File: config.mk
export PLATFORM = ihp-sg13g2
export DESIGN_NAME = mem_dump_reader
export DESIGN_NICKNAME = d
export VERILOG_FILES = /design/src/rtl/mem_dump_reader.sv
export SDC_FILE = /design/constraint.sdc
export NUM_CORES = 1
export LEC_CHECK = 0
export ABC_AREA = 0
export ABC_CLOCK_PERIOD_IN_PS = 2000
export CORE_ASPECT_RATIO = 1.25
export CORE_UTILIZATION = 62
export CTS_CLUSTER_DIAMETER = 150
export DETAILED_ROUTE_END_ITERATION = 8
export DONT_BUFFER_PORTS = 1
export PLACE_DENSITY = 0.81
export RECOVER_POWER = 50
export SYNTH_ARGS = -nofsm -noshare
export SYNTH_HDL_FRONTEND = slang
export SYNTH_SLANG_ARGS = --single-unit
File: constraint.sdc
create_clock -name clk1 -period 2 [get_ports clk1]
set_clock_uncertainty 0.15 [all_clocks]
set_input_delay 0.2 -clock clk1 [delete_from_list [all_inputs] [get_ports clk1]]
set_output_delay 0.2 -clock clk1 [all_outputs]
set_load 0.005 [all_outputs]
File: src/rtl/mem_dump_reader.sv
// mem_dump_reader: on a rising edge of the processor HALTED flag, walks a
// word range of the unified memory and streams every word out on a
// valid/ready port, tagged with its address and a last-beat marker.
// Optional feature macro: SORT_CHECK_EN (sticky ascending-order checker).
//
// Stream handshake: a beat transfers on a rising clk1 edge where dout_valid
// and dout_ready are both high; while dout_valid is high and dout_ready is
// low, dout_data/dout_addr/dout_last hold still and dout_valid stays high.
module mem_dump_reader #(
    parameter int ADDR_W = 10,
    parameter int DATA_W = 32
) (
    input  logic              clk1,
    input  logic              rst,
    input  logic              halted,
    input  logic [ADDR_W-1:0] cfg_base,
    input  logic [ADDR_W:0]   cfg_len,
    output logic              mem_rd_en,
    output logic [ADDR_W-1:0] mem_rd_addr,
    input  logic [DATA_W-1:0] mem_rd_data,
    output logic              dout_valid,
    input  logic              dout_ready,
    output logic [DATA_W-1:0] dout_data,
    output logic [ADDR_W-1:0] dout_addr,
    output logic              dout_last,
    output logic              busy,
    output logic              done,
    output logic              sort_err,
    output logic [2:0]        dbg_state
);

    typedef enum logic [2:0] {
        S_IDLE = 3'd0,
        S_RD   = 3'd1,
        S_CAP  = 3'd2,
        S_SEND = 3'd3,
        S_DONE = 3'd4
    } state_t;

    state_t            r_state;
    logic              r_halted_q;
    logic              r_post_rst;
    logic [ADDR_W-1:0] r_cur_addr;
    logic [ADDR_W:0]   r_remaining;
    logic              r_mem_rd_en;
    logic [ADDR_W-1:0] r_mem_rd_addr;
    logic              r_dout_valid;
    logic [DATA_W-1:0] r_dout_data;
    logic [ADDR_W-1:0] r_dout_addr;
    logic              r_dout_last;
    logic              r_busy;
    logic              r_done;

    logic              w_trigger;
    logic              w_start;
    logic              w_handshake;
    logic              w_last_beat;
    logic [ADDR_W-1:0] w_next_addr;

    // The first cycle after reset only reloads halted_q, so a halted level
    // that was already high before reset cannot look like a new rising edge.
    assign w_trigger   = halted & ~r_halted_q & ~r_post_rst;
    assign w_start     = (r_state == S_IDLE) & w_trigger;
    assign w_handshake = (r_state == S_SEND) & dout_ready;
    assign w_last_beat = (r_remaining == {{ADDR_W{1'b0}}, 1'b1});
    assign w_next_addr = r_cur_addr + {{(ADDR_W-1){1'b0}}, 1'b1};

    // Dump sequencer: one RD, CAP, SEND triple per word, then DONE until halted drops.
    always_ff @(posedge clk1) begin
        if (rst) begin
            r_state       <= S_IDLE;
            r_halted_q    <= 1'b0;
            r_post_rst    <= 1'b1;
            r_cur_addr    <= '0;
            r_remaining   <= '0;
            r_mem_rd_en   <= 1'b0;
            r_mem_rd_addr <= '0;
            r_dout_valid  <= 1'b0;
            r_dout_data   <= '0;
            r_dout_addr   <= '0;
            r_dout_last   <= 1'b0;
            r_busy        <= 1'b0;
            r_done        <= 1'b0;
        end else begin
            r_halted_q <= halted;
            r_post_rst <= 1'b0;
            case (r_state)
                S_IDLE: begin
                    if (w_start) begin
                        r_cur_addr  <= cfg_base;
                        r_remaining <= cfg_len;
                        if (cfg_len == '0) begin
                            r_state <= S_DONE;
                            r_done  <= 1'b1;
                        end else begin
                            r_state       <= S_RD;
                            r_busy        <= 1'b1;
                            r_mem_rd_en   <= 1'b1;
                            r_mem_rd_addr <= cfg_base;
                        end
                    end
                end
                S_RD: begin
                    r_mem_rd_en <= 1'b0;
                    r_state     <= S_CAP;
                end
                S_CAP: begin
                    r_dout_data  <= mem_rd_data;
                    r_dout_addr  <= r_cur_addr;
                    r_dout_last  <= w_last_beat;
                    r_dout_valid <= 1'b1;
                    r_state      <= S_SEND;
                end
                S_SEND: begin
                    if (dout_ready) begin
                        r_dout_valid <= 1'b0;
                        r_dout_last  <= 1'b0;
                        r_remaining  <= r_remaining - {{ADDR_W{1'b0}}, 1'b1};
                        r_cur_addr   <= w_next_addr;
                        if (w_last_beat) begin
                            r_state <= S_DONE;
                            r_busy  <= 1'b0;
                            r_done  <= 1'b1;
                        end else begin
                            r_state       <= S_RD;
                            r_mem_rd_en   <= 1'b1;
                            r_mem_rd_addr <= w_next_addr;
                        end
                    end
                end
                S_DONE: begin
                    if (!halted) begin
                        r_state <= S_IDLE;
                        r_done  <= 1'b0;
                    end
                end
                default: begin
                    r_state <= S_IDLE;
                end
            endcase
        end
    end

`ifdef SORT_CHECK_EN
    logic [DATA_W-1:0] r_prev_data;
    logic              r_have_prev;
    logic              r_sort_err;

    // Sticky flag for any beat smaller (unsigned) than the beat before it.
    always_ff @(posedge clk1) begin
        if (rst) begin
            r_prev_data <= '0;
            r_have_prev <= 1'b0;
            r_sort_err  <= 1'b0;
        end else if (w_start) begin
            r_have_prev <= 1'b0;
            r_sort_err  <= 1'b0;
        end else if (w_handshake) begin
            if (r_have_prev && (r_dout_data < r_prev_data)) begin
                r_sort_err <= 1'b1;
            end
            r_prev_data <= r_dout_data;
            r_have_prev <= 1'b1;
        end
    end

    assign sort_err = r_sort_err;
`else
    assign sort_err = 1'b0;
`endif

    assign mem_rd_en   = r_mem_rd_en;
    assign mem_rd_addr = r_mem_rd_addr;
    assign dout_valid  = r_dout_valid;
    assign dout_data   = r_dout_data;
    assign dout_addr   = r_dout_addr;
    assign dout_last   = r_dout_last;
    assign busy        = r_busy;
    assign done        = r_done;
    assign dbg_state   = r_state;

endmodule

After elaboration in Yosys (flattened, before gate mapping)
Index checks and enable logic that the tools add are counted.
Storage, ports and cells
  bits in registers: 83
  input port bits: 57
  output and inout bits: 61
  logic and storage cells: 80
Cells by class
  add/sub/neg operators: 2
  eq/ne operators: 12
  mux-type cells: 35
  bitwise operators: 5
  reductions and logical operators: 13
Operator list (count)
  10-bit two-way mux: 6
  10-bit one-hot mux with 2 select lines: 2
  11-bit two-way mux: 2
  11-bit one-hot mux with 2 select lines: 1
  3-bit two-way mux: 5
  3-bit one-hot mux with 5 select lines: 1
  5-bit AND reduction: 3
  1-bit two-way mux: 13
  2-bit inequality test, second input constant: 6
  11-bit by 1-bit == test with 1-bit output, second input constant: 1
  11-bit logical NOT: 1
  11-bit by 1-bit subtractor with 11-bit output, second input constant: 1
  10-bit by 1-bit adder with 10-bit output, second input constant: 1
  3-bit by 2-bit == test with 1-bit output, second input constant: 2
  1-bit one-hot mux with 2 select lines: 3
  1-bit one-hot mux with 3 select lines: 2
  3-bit AND reduction: 2
  6-bit AND reduction: 1
  3-bit nonzero test: 2
  2-bit nonzero test: 2
  1-bit AND: 3
  3-bit by 1-bit == test with 1-bit output, second input constant: 1
  3-bit == test, second input constant: 1
  3-bit logical NOT: 1
  3 further kinds: 4

Depth between registers and ports, before layout
Gate-level depths: netlist of the first run.
  depth in word-level cells: 6
  mapped depth: 8
  mapped depth without buffers: 5

Worst setup path before layout of the first run
No wires, ideal clock.
  path kind: reg2reg
  from: register r_remaining[4]
  to: register r_mem_rd_addr[3] (netlist: mem_rd_addr[3])
  setup time: 0.126 ns
  data arrival time: 1.137 ns
  setup slack: 0.587 ns
  stages on the path, launching flop included: 8
  buffers on the path: 2
  cells stage by stage: dfrbpq_1 buf_16 or4_1 nor4_2 a221oi_1 buf_4 nand2b_1 a21oi_2
On the way
  cells in the longest elaborated chain, start to end: 3
Ends and longest elaborated chain
  from (decl): RTL line 44  | logic [ADDR_W:0] r_remaining;
  from (signal assigned): RTL line 91  | r_remaining <= cfg_len;
  from (signal assigned): RTL line 118  | r_remaining <= r_remaining - {{ADDR_W{1'b0}}, 1'b1};
  11-bit by 1-bit == test with 1-bit output: RTL line 65  | assign w_last_beat = (r_remaining == {{ADDR_W{1'b0}}, 1'b1});
  2-bit inequality test (no source line)
  5-bit AND reduction (no source line)
  to (signal assigned): RTL line 99  | r_mem_rd_addr <= cfg_base;
  to (signal assigned): RTL line 127  | r_mem_rd_addr <= w_next_addr;
  to (decl): RTL line 46  | logic [ADDR_W-1:0] r_mem_rd_addr;
Every way passes these cells.
A chain may end at the register's enable or synchronous reset.

Worst setup path after layout of the first run
  from: register r_state[2] (netlist: dbg_state[2])
  to: register r_mem_rd_addr[7] (netlist: mem_rd_addr[7])
On the way
  cells in the longest elaborated chain, start to end: 4
  elaborated cells on any way between the ends: 10
Ends and longest elaborated chain
  from (decl): RTL line 40  | state_t r_state;
  from (signal assigned): RTL line 71  | r_state <= S_IDLE;
  from (signal assigned): RTL line 93  | r_state <= S_DONE;
  from (signal assigned): RTL line 96  | r_state <= S_RD;
  3-bit logical NOT: RTL line 63, 87
  1-bit AND: RTL line 63  | assign w_start = (r_state == S_IDLE) & w_trigger;
  2-bit inequality test (no source line)
  5-bit AND reduction (no source line)
Parallel ways exist; a longest one is shown, timed or not.

==> results.ini, run 1 <==
[critical_path]
critical_path.startpoint_type=flop
cp-end-kind=flop
worst-path-buf-inv=4
cp_data_arrival_time_ps=1960
critical-path-top-delay-family=buffers and inverters
crit_type=flop to flop
cpMaxStageDelayCell=dlygate4sd3_1
path_max_fanout=8
critPathRequiredTime_ps=2050
worstPathCellList=buf_2, nand3b_1, buf_4, buf_1, nor2_1, a221oi_1, nand2_1, a21oi_2, dlygate4sd3_1
max_stage_delay_ps=400

[placed_design]
gp_congestion=0.502
port_buffers=0
place_ws_ps=307
hpwl_um=11800
dpl.cell_count=576

[clocking]
clock-sinks=83
ctsLongestPathBuffers=2
cts_tree=done
cts-buffers-inserted=17
root_buffer=buf_4
path_clk_slew_ps=40
clkLatencyLatePin_ps=330
cts_max_level=4

[synthesis]
netlist.area_leader.share_pct=52.0
synthTopCellsByCount=nand2_1, dfrbpq_1, a21oi_1
synthMuxAreaShare_pct=0.464
synth_compound_area_share_pct=16.2
ys_ff_latch=83
synthSimpleGateAreaFrac_pct=24.3
ys_types=37
synth_xor_xnor_area_share_pct=0.928
seq_area_frac_synth_pct=52.0
yosysWarnings=1
yosysMostFrequentCell=nand2_1
synth_comb_area_leader=simple AND/OR/NAND/NOR gates
synth.area.top_cells=dfrbpq_1, nand2_1, a21oi_1, o21ai_1, buf_1
netlist_area_mm2=0.00782
synth_top_area_cell=dfrbpq_1
ys.flop_type=dfrbpq_1
avgSynthCellArea_um2=15.6
netlist_instances=503

[power]
p_leak_nw=205
power.density_mw_per_mm2=414
vdd_drop_max_uv=4740

[cells_and_area]
multi_input_area_mm2=0.00329
seq_area_mm2=0.00407
nFillCells=440
final_nets=731
drive_gt1_share_pct=6.28
syn_to_final_growth_pct=27.2
n_antenna_cell=0
final_cells=685

[global_routing]
grt_max_degree=63
use_metal4_pct=0.416
grt_use_total_pct=11.2
antenna_found_initial=0
grt_use_metal3_pct=14.9
metal2_usage_pct=31.1
grt-ovfl-total=0
grt_pass1_vias=3895
grt_pass1_wl_um=27500
top_usage_layer=Metal2

[die]
num_tap_cells=0
row_count=32
fp.dieArea_mm2=0.0218
die_h_um=161
io_pins=118
core_area_mm2=0.0121
die_w_um=135
initial_core_util_pct=64.8

[min_path]
worstHoldPathType=primary input to flop

[sta]
fin_crit_sh_pct=95.3
finalHoldViolCount=0
period_minus_slack_ps=1910
slew_viol_final=0
setup_viol=0
drv_fanout=1
setup_ws_ps=93.4
rsz0062_at_grt=no
slew_headroom_pct=85.2
max_freq_mhz=525
tightest_slew_ps=372
tns_ps=0

[flow_run]
maxCapViolCount=0

[routing]
wl_metal3_um=7210
drt_iter0_drc=342
viasPerCell=6.03
drt-pass1-iter-count=4
final_antenna_net_count=0
num_vias=4131
wl_metal4_um=840
detail_route.drc_violations=0
wirelength_um=18100
drt-wirelength-per-cell_um=26.4
wl_metal2_um=10000

[status]
status=finished with violations
violations=max-fanout violations

[worst reg2reg max path, delay by kind of cell, from the launching register on]
family | cells | stage delay, ps
buffers and inverters | 4 | 830
AO/OA/AOI/OAI | 2 | 290
AND/OR/NAND/NOR | 3 | 280
flip-flops | 1 | 230
[layer usage]
| metal | share of wire (%) | vias up |
|---|---|---|
| Metal5 | 0.039 | - |
| Metal4 | 4.6 | 2 |
| Metal3 | 40 | 171 |
| Metal2 | 55 | 1924 |
| Metal1 | - | 2034 |
[stage by stage]
step | total power [W] | util [%] | area, um2 | hold WS (ps)
after global routing | 0.00426 | 82.4 | 9960 | 30.7
after CTS | 0.00410 | 81.2 | 9810 | 13.1
after floorplan | 0.00283 | - | 8420 | 82.2
after detailed placement | 0.00293 | 68.9 | 8320 | 101
after global placement | 0.00291 | 68.9 | 8320 | 110
final | 0.00412 | 82.4 | 9960 | 36.4
[registers in the layout (all words and copies together) (netlist names)]
| signal | cells |
|---|---|
| mem_rd_addr | 10 |
| dbg_state | 3 |
| dout_valid | 1 |
| r_cur_addr | 10 |
| mem_rd_en | 1 |
| r_remaining | 11 |
| busy | 1 |
| dout_data | 32 |
| dout_addr | 10 |
| done | 1 |
| r_post_rst | 1 |
| r_halted_q | 1 |
| dout_last | 1 |
[path summary, 6_finish.rpt]
kind	from	end	slack (ps)	cells after the start
worst max-delay path	dbg_state[2]	mem_rd_addr[7]	90	9
worst min-delay path	cfg_base[8]	mem_rd_addr[8]	40	4
worst max register to register	dbg_state[2]	mem_rd_addr[7]	90	9
worst min register to register	busy	busy	160	2
[power by group]
part           total (W)  internal (W)  switching (W)
sequential       0.00250       0.00242      0.0000809
combinational   0.000544      0.000242       0.000302
clock            0.00108      0.000622       0.000456
total            0.00412       0.00328       0.000839
[timing repair]
action / 4_1_cts / 5_1_grt
setup buffers: 0 / 6
hold endpoints to repair: 82 / 0
setup endpoints to repair: 0 / 7
hold buffers: 63 / 0
gates resized for setup: 0 / 3
[cell usage in the layout (no fill, tap or decap), types with 6 or more instances in the layout]
master,instances
nor2_1,20
nand2b_1,11
a21oi_1,75
nor3_1,10
a21oi_2,8
nand2_1,131
a221oi_1,8
nand3_1,6
dlygate4sd3_1,63
or2_1,6
buf_1,44
dfrbpq_1,83
o21ai_1,30
buf_8,17
inv_1,24
buf_2,6
nor4_1,8
tiehi,83
[logic make-up (layout without fill, tap and decap cells)]
logic type	after synthesis	after routing
buffers and inverters	58	158
multiplexers	2	2
XOR/XNOR	5	5
AND/OR/NAND/NOR	225	225
flip-flops	83	83
other	2	84
AO/OA/AOI/OAI	128	128
[area by class of cell]
| cell class | instances | share of cell area (%) |
|---|---|---|
| flip-flops and latches | 83 | 40.8 |
| tie cells | 84 | 6.12 |
| clock inverters | 13 | 0.711 |
| inverters | 11 | 0.601 |
| clock buffers | 17 | 3.94 |
| multi-input cells | 360 | 33.0 |
| repair buffers | 117 | 14.8 |
Power figures use the tool's default switching activity.
==> inputs of run 2 (changes only) <==
- CORE_UTILIZATION: 62 -> 30
- CTS_BUF_LIST: unset -> sg13g2_buf_8
- PLACE_DENSITY: 0.81 -> unset
==> run 2 against run 1 <==
Flip-flop and latch count unchanged. Worst hold slack worse by 16 ps. The run still ends with max-fanout violations unresolved. Worst setup slack improved by 99 ps. Critical endpoint is now dout_data[1]. Maximum frequency rose by 5.5%.
==> results.ini, run 2 (synthesized netlist as in run 1, its figures left out) <==
[critical_path]
worstPathCellList=buf_1, nand2b_1, buf_2, buf_1, nand2_1, a21oi_1, dlygate4sd3_1
critPathRequiredTime_ps=1960  ; -90 ps
cp-end-kind=flop
cpMaxStageDelayCell=dlygate4sd3_1
cp_data_arrival_time_ps=1770  ; -190 ps
worst-path-buf-inv=4  ; unchanged
critical_path.startpoint_type=flop
crit_top_cell=buf_1
r2r_slack_ps=190  ; +100 ps
critical-path-top-delay-family=buffers and inverters
max_stage_delay_ps=370  ; -30 ps
path_max_fanout=8  ; unchanged
crit_type=flop to flop

[cells_and_area]
mostFrequentLayoutCells=nand2_1, dfrbpq_1, tiehi
n_antenna_cell=0  ; unchanged
syn_to_final_growth_pct=23.8
final_core_util_pct=37.9  ; -45 points
largest_reg_flops=32  ; unchanged
drive_gt1_share_pct=6.14  ; -0.14 points
final_cell_area_mm2=0.00969  ; -2.7%
final_nets=714  ; -2.3%
final_common_cell=nand2_1
final_cells=668  ; -2.5%
nFillCells=1633  ; +270%

[global_routing]
antenna_found_initial=0  ; unchanged
grt_pass1_vias=3698  ; -5.1%
grt-ovfl-total=0  ; unchanged
grt_max_degree=70  ; +11%
grt_use_total_pct=6.27  ; -4.9 points
grt_pass1_wl_um=26800  ; -2.7%

[die]
num_tap_cells=0  ; unchanged
fp.dieArea_mm2=0.0387  ; +78%
row_count=47  ; +47%
die_h_um=216  ; +34%
core_area_mm2=0.0256  ; +110%
io_pins=118  ; unchanged
die_w_um=179  ; +32%
initial_core_util_pct=30.6  ; -34 points

[routing]
viasPerCell=5.88  ; -2.5%
wirelength_um=18600  ; +2.7%
drt-pass1-iter-count=4  ; unchanged
num_vias=3928  ; -4.9%
detail_route.drc_violations=0  ; unchanged
drt-wirelength-per-cell_um=27.8  ; +5.3%
final_antenna_net_count=0  ; unchanged
drt_iter0_drc=214  ; -37%

[status]
status=finished with violations
violations=max-fanout violations

[placed_design]
placed_cell_area_mm2=0.00834  ; +0.24%
place_ws_ps=212  ; -95.3 ps
hpwl_um=13300  ; +12%
dpl.cell_count=577  ; +0.17%
gp_congestion=0.485  ; -3.3%
port_buffers=0  ; unchanged

[sta]
finalHoldViolCount=0  ; unchanged
setup_viol=0  ; unchanged
fin_crit_sh_pct=90.4  ; -5.0 points
slew_headroom_pct=76.2  ; -9.0 points
rsz0062_at_grt=no
setup_ws_ps=193  ; +99.1 ps
tns_ps=0  ; unchanged
slew_viol_final=0  ; unchanged
tightest_slew_ps=597  ; +225 ps
drv_fanout=1  ; unchanged
max_freq_mhz=553  ; +5.5%
period_minus_slack_ps=1810  ; -99.1 ps

[clocking]
clock-sinks=83  ; unchanged
root_buffer=buf_8
cts_max_level=4  ; unchanged
ctsLongestPathBuffers=2  ; unchanged
cts-buffers-inserted=17  ; unchanged
cts_tree=done
clkLatencyLatePin_ps=230  ; -100 ps
path_clk_slew_ps=30  ; about the same

[flow_run]
maxCapViolCount=0  ; unchanged

[power]
vdd_drop_max_uv=3870  ; -18%
p_leak_nw=1040  ; +400%
power.density_mw_per_mm2=424  ; +2.4%

[min_path]
worstHoldPathType=primary input to flop

## run 2: routing by layer
metal   global-route usage, %  vias up  wire (um)
Metal1                      -     2013          -
Metal3                   9.22      126       7810
Metal4                 0.0463        0        702
Metal2                   16.6     1789      10100
Metal5                      0        -          0
## run 2: layout make-up
| type | instances | area [um2] | area share, % |
|---|---|---|---|
| multi-input cells | 360 | 3270 | 33.7 |
| inverters | 11 | 59.9 | 0.618 |
| repair buffers | 100 | 1210 | 12.5 |
| flip-flops and latches | 83 | 4070 | 42.0 |
| clock buffers | 17 | 401 | 4.14 |
| tie cells | 84 | 610 | 6.29 |
| clock inverters | 13 | 70.8 | 0.730 |
## run 2: worst paths after layout
| kind | startpoint | to | cells past startpoint |
|---|---|---|---|
| setup / recovery | dbg_state[0] | dout_data[1] | 7 |
| hold / removal | cfg_len[0] | r_remaining[0] | 2 |
| setup reg to reg | dbg_state[0] | dout_data[1] | 7 |
| hold reg to reg | r_remaining[9] | r_remaining[9] | 2 |
## run 2: worst register-to-register path: cells and delay by family (launching register included)
family	cells	stage delay [ps]
AOI/OAI and AO/OA	1	80
DFF	1	250
and+or+nand+nor	2	290
buffers and inverters	4	910
## run 2: metrics by stage
| step | hold WS (ps) | total power, W |
|---|---|---|
| 5_1_grt | 3.27 | 0.00428 |
| 3_3_place_gp | 127 | 0.00293 |
| 3_5_place_dp | 128 | 0.00294 |
| 2_1_floorplan | 82.2 | 0.00283 |
| 6_report | 20.2 | 0.00411 |
| 4_1_cts | 1.33 | 0.00414 |
## run 2: timing repair
action                     CTS  global route
setup buffers                0             1
setup endpoints to repair    0             3
hold buffers                47             2
gates resized for setup      0             1
hold endpoints to repair    78             2
## run 2: power by group
part	switching, W	internal (W)	total, W
registers	0.0000804	0.00242	0.00250
logic	0.000294	0.000216	0.000510
clock network	0.000456	0.000638	0.00110
==> inputs of run 3 (changes only) <==
- CORE_MARGIN: unset -> 35
==> run 3 against run 2 <==
The run still ends with max-fanout violations unresolved. Via count up 1.3%. Final area rose by 3.0%. Global-route usage is 1.3 points lower. Worst hold slack improved by 10 ps. Register-to-register slack about the same. Count of clock-buffer cells in the layout stayed put. Combinational power is 6.1% higher. Critical path depth unchanged. Sequential share of layout area shrank 1.2 points. Worst setup slack improved by 12 ps. Clock power barely moved. Largest power group unchanged.
==> results.ini, run 3 (synthesized netlist as in run 1, its figures left out) <==
[clocking]
ctsLongestPathBuffers=2  ; unchanged
cts_setup_buffers=0  ; unchanged
cts-buffers-inserted=17  ; unchanged
root_buffer=buf_8
clkLatencyLatePin_ps=230  ; about the same
cts_max_level=4  ; unchanged
path_clk_slew_ps=30  ; about the same
cts_tree=done
clock-sinks=83  ; unchanged

[status]
status=finished with violations
violations=max-fanout violations

[power]
power_w=0.00416  ; +1.2%
vdd_drop_max_uv=4820  ; +25%
power.density_mw_per_mm2=417  ; -1.7%
p_leak_nw=1020  ; -1.1%

[sta]
fin_crit_sh_pct=89.8  ; -0.60 points
setup_viol=0  ; unchanged
max_freq_mhz=557  ; +0.67%
tightest_slew_ps=398  ; -199 ps
slew_viol_final=0  ; unchanged
tns_ps=0  ; unchanged
drv_fanout=1  ; unchanged
finalHoldViolCount=0  ; unchanged
rsz0062_at_grt=no
slew_headroom_pct=84.1  ; +7.9 points
setup_ws_ps=204  ; +11.9 ps
period_minus_slack_ps=1800  ; -11.9 ps

[placed_design]
place_ws_ps=374  ; +161 ps
port_buffers=0  ; unchanged
dpl.cell_count=575  ; -0.35%
hpwl_um=15100  ; +14%
gp_congestion=0.524  ; +8.1%

[critical_path]
crit_top_cell=buf_1
max_stage_delay_ps=390  ; +20 ps
path_max_fanout=8  ; unchanged
worstPathCellList=buf_1, nand2b_2, buf_2, buf_1, nand2_1, a21oi_1, dlygate4sd3_1
r2r_slack_ps=200  ; about the same
critical-path-top-delay-family=buffers and inverters
cp_data_arrival_time_ps=1750  ; -20 ps
crit_type=flop to flop
cp-end-kind=flop
critical_path.startpoint_type=flop
cpMaxStageDelayCell=dlygate4sd3_1
worst-path-buf-inv=4  ; unchanged
critPathRequiredTime_ps=1960  ; about the same
cp-startpoint=dbg_state[0]
rr_startpoint=dbg_state[0]

[cells_and_area]
final_common_cell=nand2_1
drive_gt1_share_pct=5.41  ; -0.73 points
mostFrequentLayoutCells=nand2_1, dfrbpq_1, tiehi
final_core_util_pct=39.0  ; +1.1 points
largest_reg_flops=32  ; unchanged
syn_to_final_growth_pct=27.5
final_cells=684  ; +2.4%
final_nets=730  ; +2.2%
n_antenna_cell=0  ; unchanged

[min_path]
hold_start=dout_ready
worstHoldPathType=primary input to flop

[routing]
viasPerCell=5.82  ; -1.1%
detail_route.drc_violations=0  ; unchanged
drt-pass1-iter-count=4  ; unchanged
drt-wirelength-per-cell_um=30.1  ; +8.1%
wirelength_um=20600  ; +11%
num_vias=3978  ; +1.3%
drt_iter0_drc=310  ; +45%
final_antenna_net_count=0  ; unchanged

[global_routing]
grt_use_total_pct=5.01  ; -1.3 points
grt_pass1_wl_um=29300  ; +9.3%
grt_max_degree=47  ; -33%
antenna_found_initial=0  ; unchanged
grt_pass1_vias=3820  ; +3.3%
grt-ovfl-total=0  ; unchanged

[die]
io_pins=118  ; unchanged
num_tap_cells=0  ; unchanged
die_h_um=251  ; +16%
initial_core_util_pct=30.6  ; unchanged
die_w_um=214  ; +20%
core_area_mm2=0.0256  ; unchanged
fp.dieArea_mm2=0.0537  ; +39%
row_count=47  ; unchanged

[flow_run]
maxCapViolCount=0  ; unchanged

[run 3: cell types whose count changed in the layout (fill, tap and decap cells not counted)]
cell / change
buf_2: -2
dlygate4sd3_1: +22
nand2b_1: -1
nand2b_2: +1
buf_8: -1
buf_1: -1
buf_4: -2
[run 3: worst paths after layout]
check,end,cells after the start
hold reg to reg,dout_addr[1],2
setup reg to reg,dout_data[1],7
setup / recovery,dout_data[1],7
hold / removal,r_remaining[4],3
[run 3: per-layer routing]
metal	track usage [%]	part of all wire [%]	vias up	wire (um)
Metal4	0.0488	3.8	0	791
Metal2	13.3	55	1846	11300
Metal1	-	-	2027	-
Metal3	7.28	42	105	8550
Metal5	0	0	-	0
[run 3: through the flow]
| stage | hold WS (ps) | cell area [um2] |
|---|---|---|
| 3_5_place_dp | 134 | 8290 |
| 3_3_place_gp | 136 | 8290 |
| 4_1_cts | 14.1 | 9920 |
| 6_report | 30.4 | 9980 |
| 5_1_grt | 26.0 | 9980 |
| 2_1_floorplan | 82.2 | 8420 |
[run 3: repair_timing]
action                                  4_1_cts  5_1_grt
hold buffers                                 71        0
endpoints found under the setup margin        0        7
resized for setup                             0        2
endpoints found under the hold margin        79        0
[run 3: power breakdown]
| part | internal [W] | switching [W] | total (W) |
|---|---|---|---|
| combinational | 0.000250 | 0.000291 | 0.000541 |
| clock | 0.000639 | 0.000472 | 0.00111 |
| sequential | 0.00242 | 0.0000840 | 0.00250 |
| total | 0.00331 | 0.000847 | 0.00416 |
[run 3: worst min-delay path: stages]
cell      delay (ps)
o21ai_1           60
o21ai_1           50
a221oi_1          70
[run 3: final cells by class]
class,count,area [um2]
Fill cell,1611,15600
Sequential cell,83,4070
Multi-Input combinational cell,360,3270
Timing Repair Buffer,116,1490
Tie cell,84,610
Clock buffer,17,401
Clock inverter,13,70.8
Inverter,11,59.9
